### config.mk
export PLATFORM = ihp-sg13g2
export DESIGN_NAME = store_align_buffer
export DESIGN_NICKNAME = d
export VERILOG_FILES = /design/src/rtl/store_align_buffer.sv
export SDC_FILE = /design/constraint.sdc
export NUM_CORES = 1
export LEC_CHECK = 0
export BUFFER_PORTS_ARGS = -buffer_cell sg13g2_buf_2
export CAP_MARGIN = 20
export CORE_MARGIN = 20
export CORE_UTILIZATION = 45
export DETAILED_ROUTE_END_ITERATION = 8
export PLACE_DENSITY_LB_ADDON = 0.15
export SLEW_MARGIN = 10
export SYNTH_ARGS = -nofsm -noshare
export SYNTH_HDL_FRONTEND = slang
export SYNTH_SLANG_ARGS = --single-unit
### constraint.sdc
create_clock -name clk -period 1.3 [get_ports clk]
set_input_delay 0.26 -clock clk [delete_from_list [all_inputs] [get_ports clk]]
set_output_delay 0.26 -clock clk [all_outputs]
set_load 0.02 [all_outputs]
### src/rtl/store_align_buffer.sv
// store_align_buffer: narrows sb/sh/sw register data into replicated byte
// lanes with byte enables, queues the result and drains it to data memory.
// Misaligned or reserved-size stores are consumed, flagged and dropped.
//
// Handshake: an input transfer happens on in_valid && in_ready, an output
// transfer on out_valid && out_ready. in_ready depends on occupancy only, so
// a full buffer refuses a store even if the head drains in the same cycle.
// out_* are registered state only; no in_* input reaches them in the same
// cycle. While out_valid && !out_ready the head entry is held stable.
module store_align_buffer #(
  parameter int DEPTH = 2,
  parameter int CNT_W = $clog2(DEPTH) + 1
) (
  input  logic             clk,
  input  logic             rst,
  input  logic             in_valid,
  output logic             in_ready,
  input  logic [31:0]      in_addr,
  input  logic [31:0]      in_data,
  input  logic [1:0]       in_size,
  output logic             out_valid,
  input  logic             out_ready,
  output logic [31:0]      out_addr,
  output logic [31:0]      out_wdata,
  output logic [3:0]       out_be,
  output logic             misalign,
  output logic [31:0]      misalign_addr,
  output logic [CNT_W-1:0] count,
  output logic             empty
);

  localparam int PTR_W = $clog2(DEPTH);
  localparam logic [CNT_W-1:0] DEPTH_C = CNT_W'(DEPTH);

  // Entry storage (not reset: validity is tracked by pointers and count)
  logic [29:0] addr_mem  [DEPTH];
  logic [31:0] wdata_mem [DEPTH];
  logic [3:0]  be_mem    [DEPTH];

  logic [PTR_W-1:0] rd_ptr_q, rd_ptr_d;
  logic [PTR_W-1:0] wr_ptr_q, wr_ptr_d;
  logic [CNT_W-1:0] count_q, count_d;
  logic             misalign_q, misalign_d;
  logic [31:0]      misalign_addr_q, misalign_addr_d;

  logic [31:0] nar_wdata;
  logic [3:0]  nar_be;
  logic        nar_bad;
  logic        accept;
  logic        push;
  logic        pop;

  assign empty     = (count_q == '0);
  assign out_valid = !empty;
  assign in_ready  = (count_q < DEPTH_C);
  assign accept    = in_valid && in_ready;
  assign push      = accept && !nar_bad;
  assign pop       = out_valid && out_ready;

  assign count         = count_q;
  assign misalign      = misalign_q;
  assign misalign_addr = misalign_addr_q;

  // Lane replication, byte-enable generation and alignment check
  always_comb begin
    nar_wdata = in_data;
    nar_be    = 4'b1111;
    nar_bad   = 1'b0;
    case (in_size)
      2'b00: begin
        nar_wdata = {4{in_data[7:0]}};
        nar_be    = 4'b0001 << in_addr[1:0];
      end
      2'b01: begin
        nar_wdata = {2{in_data[15:0]}};
        nar_be    = in_addr[1] ? 4'b1100 : 4'b0011;
        nar_bad   = in_addr[0];
      end
      2'b10: begin
        nar_bad = (in_addr[1:0] != 2'b00);
      end
      default: begin
        nar_bad = 1'b1;
      end
    endcase
  end

  // Next-state for pointers, occupancy and the misalign flag
  always_comb begin
    rd_ptr_d        = rd_ptr_q;
    wr_ptr_d        = wr_ptr_q;
    count_d         = count_q;
    misalign_d      = accept && nar_bad;
    misalign_addr_d = misalign_addr_q;
    if (push) begin
      wr_ptr_d = wr_ptr_q + 1'b1;
    end
    if (pop) begin
      rd_ptr_d = rd_ptr_q + 1'b1;
    end
    case ({push, pop})
      2'b10:   count_d = count_q + 1'b1;
      2'b01:   count_d = count_q - 1'b1;
      default: count_d = count_q;
    endcase
    if (accept && nar_bad) begin
      misalign_addr_d = in_addr;
    end
  end

  // Control state registers with synchronous reset
  always_ff @(posedge clk) begin
    if (rst) begin
      rd_ptr_q        <= '0;
      wr_ptr_q        <= '0;
      count_q         <= '0;
      misalign_q      <= 1'b0;
      misalign_addr_q <= '0;
    end else begin
      rd_ptr_q        <= rd_ptr_d;
      wr_ptr_q        <= wr_ptr_d;
      count_q         <= count_d;
      misalign_q      <= misalign_d;
      misalign_addr_q <= misalign_addr_d;
    end
  end

  // Write the narrowed store into the tail slot
  always_ff @(posedge clk) begin
    if (push && !rst) begin
      addr_mem[wr_ptr_q]  <= in_addr[31:2];
      wdata_mem[wr_ptr_q] <= nar_wdata;
      be_mem[wr_ptr_q]    <= nar_be;
    end
  end

  // Head entry toward memory; zero while the buffer is empty
  always_comb begin
    out_addr  = '0;
    out_wdata = '0;
    out_be    = '0;
    if (out_valid) begin
      out_addr  = {addr_mem[rd_ptr_q], 2'b00};
      out_wdata = wdata_mem[rd_ptr_q];
      out_be    = be_mem[rd_ptr_q];
    end
  end

endmodule

Word-level counts from Yosys, hierarchy flattened

Memory sizes are Yosys's and may differ from the RTL's. A register that Yosys moved wholly into a read port is not among the register bits.
Cells that the tools add are included.

Logic and storage cells: 46
Flip-flop bits (word level): 37
Input bits: 70
Output and inout bits: 106
Bits in writable memories: 132
Memories kept: 3

Memory list:

| memory    | depth | width | rd ports | clocked after memory_dff | write ports | RTL line | source |
|---|---|---|---|---|---|---|---|
| wdata_mem | 2     | 32    | 1        | 1                        | 1           | 37       | `logic [31:0] wdata_mem [DEPTH];` |
| addr_mem  | 2     | 30    | 1        | 1                        | 1           | 36       | `logic [29:0] addr_mem [DEPTH];` |
| be_mem    | 2     | 4     | 1        | 1                        | 1           | 38       | `logic [3:0] be_mem [DEPTH];` |

Reductions and logical operators: 12
Shift-type cells: 1
Add/subtract/negate cells: 4
Muxes and demuxes: 16
Equal/unequal tests: 4
Magnitude comparators: 1

Operators with widths:

| operator                                             | count |
|---|---|
| 2-to-1 mux 32 bit                                    | 2 |
| case mux 32 bit (2 select lines)                     | 1 |
| 2-to-1 mux 1 bit                                     | 8 |
| 2-to-1 mux 4 bit                                     | 2 |
| case mux 4 bit (2 select lines)                      | 1 |
| logical AND 1 bit                                    | 5 |
| equality test 2 x 1 -> 1 bit (second input constant) | 2 |
| equality test 2 bit (second input constant)          | 2 |
| logical NOT 2 bit                                    | 2 |
| case mux 2 bit (2 select lines)                      | 1 |
| nonzero test 2 bit                                   | 2 |
| left shift 1 x 2 -> 4 bit (first input constant)     | 1 |
| logical NOT 1 bit                                    | 3 |
| case mux 1 bit (3 select lines)                      | 1 |
| adder 1 bit (second input constant)                  | 2 |
| adder 2 x 1 -> 2 bit (second input constant)         | 1 |
| < comparator 2 bit (second input constant)           | 1 |
| subtractor 2 x 1 -> 2 bit (second input constant)    | 1 |

Depth between registers and ports, before layout

Gate-level depths: netlist (run 1).

Depth after elaboration: 7
Depth in mapped cells: 8
Gate-level depth less buffers: 4

Least setup slack after synthesis (run 1)

OpenSTA, ideal clock, no wires.

Kind: reg2out
Start: register count_q[1], in the netlist count[1]
End: output port out_addr[16]
Buffers on the path: 3
Stages on the path, launching flop included: 7
Path slack: 0.038 ns
Data required time: 1.040 ns
Data arrival time: 1.002 ns
Path through: dfrbpq_1 or2_1 buf_1 inv_1 buf_2 buf_1 a21oi_1

Longest elaborated chain between the ends: 2

RTL lines:

| element                | RTL line | source |
|---|---|---|
| from (decl)            | 42       | `logic [CNT_W-1:0] count_q, count_d;` |
| from (signal assigned) | 122      | `count_q <= count_d;` |
| logical NOT 2 bit      | 53       | `assign empty = (count_q == '0);` |
| 2-to-1 mux 32 bit      | 142      | `if (out_valid) begin` |
| to (decl)              | 23       | `output logic [31:0] out_addr,` |

No other way between the ends.

Worst setup path after layout (run 1)

Start: register count_q[1], in the netlist count[1]
End: output port out_wdata[19]

Longest elaborated chain between the ends: 2

RTL lines:

| element           | RTL line | source |
|---|---|---|
| logical NOT 2 bit | 53       |  |
| 2-to-1 mux 32 bit | 142      |  |
| to (decl)         | 24       | `output logic [31:0] out_wdata,` |

No other way between the ends.

==> results of run 1 <==
## stage by stage
step | total power [mW] | instances
final | 16.75 | 1206
after global routing | 17.34 | 1206
after CTS | 16.70 | 1198
after detailed placement | 10.88 | 1132
after global placement | 10.83 | 1130
after floorplan | 10.23 | 910
## worst paths after layout
kind	slack [ns]	cells past startpoint	startpoint	end
setup / recovery	-0.09	6	count[1]$_SDFFE_PP0P_	out_wdata[19]
hold / removal	0.08	3	in_addr[12]	misalign_addr[12]$_SDFFE_PP0P_
setup reg to reg	0.02	10	count[1]$_SDFFE_PP0P_	wdata_mem[1][21]$_DFFE_PP_
hold reg to reg	0.30	2	misalign_addr[24]$_SDFFE_PP0P_	misalign_addr[24]$_SDFFE_PP0P_
## power by group
part / switching (mW) / internal [mW]
Clock: 1.74 / 3.67
Combinational: 0.934 / 1.37
Sequential: 0.400 / 8.63
Total: 3.08 / 13.7
## worst max-delay path, cell delays in order (launching register included)
cell and delay, ns:
sg13g2_dfrbpq_2 0.19, sg13g2_or2_1 0.11, sg13g2_inv_4 0.10, sg13g2_buf_8 0.11, sg13g2_buf_16 0.08, sg13g2_a21oi_2 0.08
sg13g2_buf_8 0.10
## state kept, by name, summed over array words and instances (netlist names), named ones only
signal and flops:
rd_ptr_q 1, misalign 1, wdata_mem 64, count 2, misalign_addr 32, wr_ptr_q 1, addr_mem 60, be_mem 8
## Yosys cell counts
library cell     instances  area [µm²]
sg13g2_dfrbpq_1        170        8328
sg13g2_mux2_1          148        2685
sg13g2_a21oi_1         109       988.8
sg13g2_nand2_1         107       776.6
sg13g2_nand2b_1        102       925.3
sg13g2_buf_1            33       239.5
sg13g2_nor2b_1          12       108.9
sg13g2_o21ai_1          12       108.9
sg13g2_buf_2            11       99.79
sg13g2_buf_8             9       212.3
sg13g2_inv_1             6       32.66
sg13g2_nor2_1            5       36.29
sg13g2_buf_16            4       181.4
sg13g2_a21o_1            2       25.40
sg13g2_buf_4             1       14.52
sg13g2_nor2_2            1       10.89
sg13g2_nor3_2            1       16.33
sg13g2_nor4_1            1       10.89
sg13g2_or2_1             1       9.072
sg13g2_or3_1             1       12.70
sg13g2_tiehi             1       7.258
sg13g2_tielo             1       7.258
sg13g2_xnor2_1           1       14.52
sg13g2_xor2_1            1       14.52
## what timing repair did
action / 4_1_cts / 5_1_grt
pin swaps: 20 / 17
setup buffers: 7 / 9
hold buffers: 0 / 0
gates resized for setup: 177 / 67
endpoints found under the setup margin: 67 / 205
## kinds of logic (layout without fill, tap and decap cells)
group / after synthesis / after routing / synth area share (%)
simple gates: 231 / 231 / 12.83
flops: 170 / 170 / 56.02
mux: 148 / 148 / 18.06
compound gates: 123 / 123 / 7.554
buf+inv: 64 / 360 / 5.248
other cells: 2 / 172 / 0.09763
xor+xnor: 2 / 2 / 0.1953
## metal layers
layer   track usage, %  part of all wire [%]  vias up
Metal3           13.65                    44       52
Metal2           20.94                    55     2696
Metal5               0                 0.022        -
Metal1               -                     -     3378
Metal4         0.06319                   1.2        2
## area by class of cell
cell class                      count  area [µm²]
Fill cell                        1476       10180
Sequential cell                   170        8334
Multi-Input combinational cell    504        6122
Timing Repair Buffer              295        4757
Clock buffer                       49        1504
Tie cell                          172        1248
Clock inverter                     10       54.43
Inverter                            6       38.10
==> run summary, run 1 <==
The floorplan die height is 221.8 µm. Data arrives at the worst endpoint at 1.13 ns. At the pin with the least slew margin, the transition time is 0.2039 ns. The number of flip-flops and latches in the synthesized netlist came out at 170. The maximum vdd drop is 12.60 mV. The total die area is 49180 µm².

The horizontal die dimension came out at 221.8 µm. The run finished, with violations left. The remaining max-slew budget at the tightest pin is 91.87%. The half-perimeter wire length after detailed placement came out at 23.75 mm. The routed design could run at a clock period as short as 1.394 ns.

The register clock-pin slew on the reported worst setup and hold paths came out at 0.03 ns. The amount of wire on Metal4 after detailed routing is 370 µm. The max-fanout violation count was 1.

The remaining number of nets flagged by the antenna check after routing came out at 0. The first TritonRoute pass finished after 4 iterations. In this run the count of I/O pins placed on the die edge is 176.

Global routing finished with a remaining overflow of 0. The capturing element type of the critical path is an output pin. The Metal2 routed wirelength after detailed routing came out at 17.30 mm. The post-layout instance area came out at 22060 µm². The starting density of the core is 46.12%.

The clock sink count is 170. The H-tree was split into 5 levels. The number of global-route vias before repair is 6750. The total vias in the final route is 6128.

The final reports fail on fanout limit, setup timing. The critical path start-end classification is reg -> out. The utilization after layout is 68.43%.

The final weighted congestion of routability-driven global placement is 0.5368. The CTS tree is built. The final routed wirelength across all metal layers came out at 31.66 mm. The worst path required time came out at 1.04 ns. In this run the power density over the cells is 759.5 nW/µm². For the final routed database, the setup TNS stands at -4.126 ns. In the layout the commonest cells are sg13g2_tiehi (170), sg13g2_dfrbpq_1 (167), sg13g2_mux2_1 (148), sg13g2_buf_2 (139), sg13g2_buf_8 (128). The clock root buffer is sg13g2_buf_8. The tightest hold path in the finished design has a slack of 0.08101 ns. The number of antenna violations at the first check in global routing came out at 0.

The detail-routed via count per cell came out at 5.081. The static leakage power is 853.4 nW. The maximum number of pins on one net before global-route repair came out at 17. The post-placement cell area came out at 18160 µm². The startpoint kind of the worst setup timing path is a flop.

In this run, distinct cell masters in the synthesized netlist total 24. Setup repair after global routing could not meet its margin everywhere. The relative area change from synthesis to final layout is 48.36%.

The region available for standard cell placement spans 32230 µm². For this run, the post-layout net count is 1268. In this run the worst path has a maximum fanout of 8.

The global-route total usage across every layer is 8.471%. The pre-CTS setup slack is -0.1277 ns. The number of buffers added by the clock tree synthesis step is 49. The count of antenna diodes in the layout is 0. The deepest clock path buffer count came out at 3.

The most common cell after layout, fill and taps aside is sg13g2_tiehi. Detailed routing placed a total of 13.98 mm of wire on Metal3. The type of the tightest min-delay check is in -> reg.

The number of max-slew violations in the final report is 0. The number of well taps came out at 0. The worst clock skew on the final layout came out at 0.004086 ns. The sequential share of the synthesized area came out at 56.02%. Setup violations remaining at the end of the flow were counted as 66. For this run, the number of Yosys warnings is 1. The post-synthesis instance area came out at 14870 µm². The clock latency reported for the late side of the worst-skew pair is 0.37 ns.

Of the available clock period, the critical path in the final layout requires 107.2%. The number of rows in the core area came out at 47. The max-capacitance violation count is 0.

The count of final hold-check violations came out at 0. After the first detailed-routing iteration, the DRC count stood at 163. The number of instances in the synthesized netlist came out at 740.

Cells with a size suffix above 1 make up 32.01% of the layout. The remaining routing DRC violations came out at 0. The wire length of the first global-routing pass came out at 47.22 mm.

The setup slack of the critical path after layout came out at -0.09380 ns. Port buffering added 173 buffers. The mean cell area of the mapped netlist came out at 20.09 µm².

The detail-routed net length per standard cell came out at 26.25 µm. The achievable clock frequency came out at 0.7175 GHz.
Power figures use the tool's default switching activity.
==> run 2: changes to the inputs <==
==> constraint.sdc (replaced) <==
create_clock -name clk -period 1.3 [get_ports clk]
set_input_delay 0.26 -clock clk [delete_from_list [all_inputs] [get_ports clk]]
set_output_delay 0.26 -clock clk [all_outputs]
set_load 0.005 [all_outputs]
==> run 2 against run 1 <==
Compared with the run above: the flow still finishes with violations (fanout limit, setup timing); fmax up 2.1%; critical path depth did not move; register-to-register slack gained 0.08 ns; utilization decreased by 3.9 points; clock skew increased by 0.00083 ns; highest routed layer is now Metal4; clock power about the same; via count down 1.5%; combinational power fell by 17%; final cell count shrank 0.41%; global-route usage fell by 0.30 points.
==> run summary, run 2 (synthesis gave the netlist of run 1 again) <==
The total vias in the final route is 6039. Of all nets on the critical path, the largest fanout is 8. The number of instances on the worst hold path is 3. The signal on the critical path passes through or2_1, inv_4, buf_8, buf_2, a21oi_1, buf_2.

0 antenna diodes ended up in the layout. Global routing consumed, over all layers together, 8.173% of the routing resources. The remaining routing DRC violations came out at 0. The number of iterations in the first detailed-routing pass came out at 4. The detail-routed via count per cell came out at 5.028. The post-route netlist has 29.56% of its cells at a drive strength greater than 1. The final reports fail on fanout limit, setup timing. The number of buffers added to fix hold violations after cts came out at 0. The critical path is of the reg -> out type.

The post-route non-filler standard cell count came out at 1201. The final period demand of the worst path came out at 1.366 ns. The net count of the finished layout is 1263. At the end of routability-driven placement, the weighted congestion stood at 0.5402. The number of antenna violations at the first check in global routing came out at 0. The number of instances in the placed design is 1129. The number of max-slew violations in the final report is 0. Between clock sinks in the finished design, the worst skew comes to 0.004912 ns. The internal reg-to-reg setup slack came out at 0.10 ns.

The die is 221.8 µm wide. Across the VDD grid, the largest voltage drop is 17.89 mV. The final count of negative-setup-slack endpoints is 62. On the critical path, the stage with the largest delay is an instance of sg13g2_dfrbpq_2. The number of cells on the worst reg-to-reg path is 8.

The count of final hold-check violations is 0. The final critical path takes up 105.1% of the cycle. The filler cell count in the final layout came out at 1592. The number of H-tree levels came out at 5. The count of input and output buffers is 173. The register clock-pin slew on the reported worst setup and hold paths came out at 0.03 ns.

The flow ran to the end, but the final reports show violations. The count of nets left with antenna violations once routing finished came out at 0. The clock sink count came out at 170.

The most common cell after layout, fill and taps aside is sg13g2_buf_2. The capturing element type of the critical path is an output pin. The library cells used most frequently in the layout, excluding fill and tap cells, are sg13g2_buf_2 (196), sg13g2_tiehi (170), sg13g2_dfrbpq_1 (167), sg13g2_mux2_1 (148), sg13g2_nand2_1 (103). The wire length of the first global-routing pass is 45.67 mm. The starting density of the core came out at 46.12%. The static leakage power is 884.3 nW. The power density over the cells came out at 785.6 nW/µm². The half-perimeter wire length after detailed placement came out at 23.49 mm. The data arrival time of the critical path came out at 1.11 ns.

The floorplan core area is 32230 µm². Setup repair after global routing could not meet its margin everywhere. The deepest clock path buffer count came out at 3. The cell sitting at the root of the clock tree is a sg13g2_buf_8. The flip-flop count of the largest register, all copies and words added is 64. The detail-routed net length per standard cell is 25.37 µm.

The type of the tightest min-delay check is in -> reg. The setup slack of the critical path after layout came out at -0.06574 ns. The aggregate global routing overflow came out at 0. The final routed wirelength across all metal layers came out at 30.47 mm. The cell repeated most along the worst path is sg13g2_buf_2. The maximum number of pins on one net before global-route repair came out at 17.

The total die area is 49180 µm². The clock reaches the later pin of the worst-skew pair after 0.37 ns. The delay of the slowest critical-path stage is 0.18 ns. The number of well taps came out at 0. STA classifies the critical path startpoint as a flop.

The DRC violation total after the first TritonRoute iteration is 166. The area growth from synthesis to layout is 39.88%. The achievable clock frequency is 0.7322 GHz. The pin slew with the least headroom to its limit is 0.2124 ns. The register with the most flip-flops in the final layout is wdata_mem. The max-capacitance violation count is 0. The number of buffers added by the clock tree synthesis step came out at 49.

The worst path required time is 1.04 ns. The max-fanout violation count was 1. The floorplan die height came out at 221.8 µm. The pre-CTS setup slack is -0.2539 ns. The number of global-route vias before repair is 6596. The I/O pin count is 176. The remaining max-slew budget at the tightest pin came out at 91.53%. The number of rows in the core area is 47. The CTS tree is built.
-- run 2: cell count changes in the layout (fill, tap and decap cells not counted), sizes merged --
cell,previous run,this run
buf,344,339
-- run 2: report_power, final --
group / switching [mW] / total [mW] / internal [mW]
clock: 1.72 / 5.40 / 3.67
combinational: 0.741 / 1.90 / 1.16
sequential: 0.402 / 9.04 / 8.64
-- run 2: per-stage QoR --
stage          setup TNS, ns  area, µm²  util [%]  total power [mW]  hold WS [ns]
2_1_floorplan              0      16100         -             10.12        0.2902
3_3_place_gp         -0.9504      18170     56.37             10.72        0.2900
3_5_place_dp          -4.345      18180     56.39             10.77        0.2949
4_1_cts               -3.524      20400     63.28             16.34       0.05005
5_1_grt               -7.258      20800     64.52             16.92       0.04689
6_report              -2.110      20800     64.52             16.34       0.07649
-- run 2: final timing paths --
path	start	to
setup reg to reg	count[1]$_SDFFE_PP0P_	addr_mem[0][0]$_DFFE_PP_
hold reg to reg	misalign_addr[16]$_SDFFE_PP0P_	misalign_addr[16]$_SDFFE_PP0P_
setup / recovery	count[1]$_SDFFE_PP0P_	out_addr[16]
hold / removal	in_addr[26]	misalign_addr[26]$_SDFFE_PP0P_
-- run 2: cell type report --
class | instances | area, µm² | share of cell area [%]
Tie cell | 172 | 1248 | 6.002
Timing Repair Buffer | 290 | 3609 | 17.35
Clock inverter | 10 | 54.43 | 0.2617
Multi-Input combinational cell | 504 | 6009 | 28.90
Sequential cell | 170 | 8334 | 40.07
Clock buffer | 49 | 1504 | 7.233
Inverter | 6 | 38.10 | 0.1832
-- run 2: routing by layer --
layer,GRT usage [%],vias to the layer above,wire length (µm)
Metal1,-,3373,-
Metal3,13.31,26,13580
Metal4,0,0,169
Metal5,0,-,0
Metal2,20.10,2640,16720
-- run 2: critical path, delay by kind of cell, from the launching register on --
kind / cells / cell delay, ns
buf+inv: 4 / 0.38
flops: 1 / 0.18
simple gates: 1 / 0.14
compound gates: 1 / 0.04
-- run 2: repair_timing --
action                                  CTS  global route
pin swaps                                31             9
setup buffers                             5             8
endpoints found under the setup margin   75            94
endpoints found under the hold margin     0             0
gates resized for setup                  88            45
==> run 3: changes to the inputs <==
--- a/config.mk
+++ b/config.mk
@@ -11,6 +11,7 @@
 export CORE_UTILIZATION = 45
 export DETAILED_ROUTE_END_ITERATION = 8
 export PLACE_DENSITY_LB_ADDON = 0.15
+export RECOVER_POWER = 50
 export SLEW_MARGIN = 10
 export SYNTH_ARGS = -nofsm -noshare
 export SYNTH_HDL_FRONTEND = slang
==> run 3 against run 2 <==
Compared with the run above: the flow still finishes with violations (fanout limit, setup timing); fmax grew 0.18%; sequential power is essentially flat; routed wire length is essentially flat; total power shrank 0.19%; largest cell class unchanged; clock skew is essentially flat; largest power group unchanged; count of clock-buffer cells in the layout is the same.
==> run summary, run 3 (synthesis gave the netlist of run 1 again) <==
The remaining number of nets flagged by the antenna check after routing came out at 0. The count of buffer and inverter cells on the critical path is 4. The count of input and output buffers came out at 173. The maximum number of pins on one net before global-route repair came out at 17. The number of well taps is 0. The number of max-slew violations in the final report is 0.

The register with the most flip-flops in the layout has 64 of them. The count of final hold-check violations is 0. Total power for the finished layout comes to 16.31 mW. The maximum vdd drop came out at 17.89 mV. Prior to clock tree synthesis, the placed netlist has a worst setup slack of -0.2539 ns. In this run the worst path has a maximum fanout of 7. The part of the total power dissipated in the clock network came out at 33.1%. The origin of the worst min-delay path is in_addr[26]. The number of iterations in the first detailed-routing pass came out at 4. The final count of negative-setup-slack endpoints came out at 62. Clock-pin slew was measured on the worst setup and hold paths at 0.03 ns. The DRC violation total after the first TritonRoute iteration came out at 189. The number of hold buffers added after CTS was 0. The critical path goes through buf_8, buf_8, buf_8, nand2b_1, a21oi_2, buf_2. The relative area change from synthesis to final layout came out at 38.81%.

The largest individual stage delay along the critical path comes from the cell sg13g2_dfrbpq_2. The max-fanout violation count is 1. The I/O pin count came out at 176.

At the pin with the least slew margin, the transition time is 0.2764 ns. The worst clock skew on the final layout came out at 0.005100 ns. The combinational cell fraction of total power came out at 11.5%. Counting the fill cells in the layout gives 1620. The worst setup path is launched from a flop. Routability-driven placement finished with a final weighted congestion of 0.5402. The number of H-tree levels came out at 5. The wire length of the first global-routing pass came out at 45.67 mm. The remaining max-slew budget at the tightest pin is 88.98%. Across all setup checks in the final design, the least slack found is -0.06330 ns.

STA classifies the critical path endpoint as an output pin. The final routed wirelength across all metal layers came out at 30.45 mm. The count of antenna diodes in the layout is 0.

The aggregate global routing overflow is 0. The floorplan core area is 32230 µm². Summing over every cut layer, the via total after detailed routing is 6072. The horizontal die dimension is 221.8 µm. The switching power is 2.861 mW.

Internal power comes to 13.45 mW. For this run, the share of the core covered by cells in the final layout is 64.02%. After detailed routing, the number of remaining DRC violations is 0. For this design the ratio of total power to cell area is 790.2 nW/µm². The routed design could run at a clock period as short as 1.363 ns. Clock tree synthesis selected as its root buffer the cell sg13g2_buf_8. The post-route fraction of the period consumed by the critical path came out at 104.9%. The fraction of layout instances using a drive strength above 1 came out at 26.14%.

The static leakage power came out at 885.1 nW. Measured in cells, the most critical reg-to-reg path has a length of 8. The terminus of the critical flop-to-flop path is misalign_addr[3]$_SDFFE_PP0P_.

The detail-routed via count per cell is 5.056. In the layout the commonest cells are sg13g2_tiehi (170), sg13g2_dfrbpq_1 (167), sg13g2_buf_2 (163), sg13g2_mux2_1 (148), sg13g2_nand2_1 (103). The run finished, with violations left. The number of rows in the core area came out at 47. The data arrival time of the critical path came out at 1.10 ns. The achievable clock frequency came out at 0.7335 GHz.

The floorplan die height came out at 221.8 µm. The share of total power dissipated in sequential elements is 55.4%. TritonCTS built the clock tree. The worst path required time is 1.04 ns.

Setup repair after global routing could not meet its margin everywhere. The number of global-route vias before repair is 6596. The library cell used most frequently in the layout, excluding fill and tap cells, is sg13g2_tiehi. The path class of the tightest hold or removal check is in -> reg.

The delay of the slowest critical-path stage is 0.20 ns. The clock sink count came out at 170. The checks that failed: fanout limit, setup timing. No sink is reached through more buffers than the 3 on the longest clock path. The end of the worst hold path is misalign_addr[26]$_SDFFE_PP0P_. Net switching is 17.54% of the power. The global-route total usage across every layer is 8.173%.

For this configuration, the core starts out at a cell density of 46.12%. The half-perimeter wire length after detailed placement came out at 23.49 mm. The detail-routed net length per standard cell is 25.36 µm. The tool flagged a number of max-cap violations equal to 0. The floorplan step defined a die boundary enclosing 49180 µm². The number of buffers added by the clock tree synthesis step came out at 49. The kind of cell with the highest combined delay along the critical path is buffers and inverters.

The number of instances on the worst hold path is 3. In this run the critical register-to-register path is launched from count[1]$_SDFFE_PP0P_. In this design, the critical path's most frequently occurring cell is sg13g2_buf_8.

The number of antenna violations at the first check in global routing is 0. The register with the most flip-flops in the final layout is wdata_mem. The critical path is of the reg -> out type. The number of nets in the finished design came out at 1263. The clock latency reported for the late side of the worst-skew pair came out at 0.37 ns. The internal reg-to-reg setup slack came out at 0.01 ns.
## run 3: cell types whose count changed in the layout (fill, tap and decap cells not counted)
cell	delta
sg13g2_nor2_1	+1
sg13g2_buf_4	-2
sg13g2_nor2_2	-1
sg13g2_buf_1	+40
sg13g2_buf_2	-33
sg13g2_buf_8	-5
## run 3: how the worst max path moves through the flow
stage,startpoint,end,cells after the start
6_report,flop,out_wdata[9],6
5_1_grt,flop,out_addr[11],6
4_1_cts,count[0]$_SDFFE_PP0P_,out_wdata[13],6
3_5_place_dp,in_addr[0],addr_mem[0][0]$_DFFE_PP_,8
3_3_place_gp,in_size[0],wdata_mem[0][27]$_DFFE_PP_,7
2_1_floorplan,in_addr[0],addr_mem[0][0]$_DFFE_PP_,8
## run 3: final cells by class
type,instances,area (µm²),share of cell area [%]
tie,172,1248,6.049
inverter,6,38.10,0.1846
multi-input combinational,504,6006,29.10
sequential,170,8334,40.38
timing repair buffer,290,3453,16.73
clock buffer,49,1504,7.289
clock inverter,10,54.43,0.2638
## run 3: through the flow
| step | instance area (µm²) | TNS, ns | std cells | hold WS, ns |
|---|---|---|---|---|
| 3_5_place_dp | 18180 | -4.345 | 1129 | 0.2949 |
| 5_1_grt | 20640 | -12.76 | 1201 | 0.04689 |
| 4_1_cts | 20400 | -3.524 | 1193 | 0.05005 |
| 6_report | 20640 | -1.974 | 1201 | 0.07619 |
| 2_1_floorplan | 16100 | 0 | 910 | 0.2902 |
| 3_3_place_gp | 18170 | -0.9504 | 1128 | 0.2900 |
## run 3: what timing repair did
item / CTS / global route
resized for setup: 88 / 45
pin swaps: 31 / 9
setup buffers: 5 / 8
endpoints found under the setup margin: 75 / 94
## run 3: worst register-to-register path, delay by kind of cell (launching register included)
kind            cells  stage delay, ns
flops               1            0.18
compound gates      1            0.06
buf+inv             5            0.68
simple gates        2            0.25
## run 3: per-layer routing
metal,wire [µm],GRT usage [%],share of wire [%],up-vias
Metal2,16600,20.10,55,2652
Metal1,-,-,-,3374
Metal3,13590,13.31,45,38
Metal4,245,0,0.80,8
Metal5,17,0,0.056,-
## run 3: power groups by stage
stage               logic, mW  clock network (mW)  registers, mW
floorplan                1.17                   0           8.95
global placement         1.64                   0           9.08
detailed placement       1.67                   0           9.10
CTS                      1.83                5.47           9.04
global route             2.07                5.70           9.13
finish                   1.88                5.40           9.04
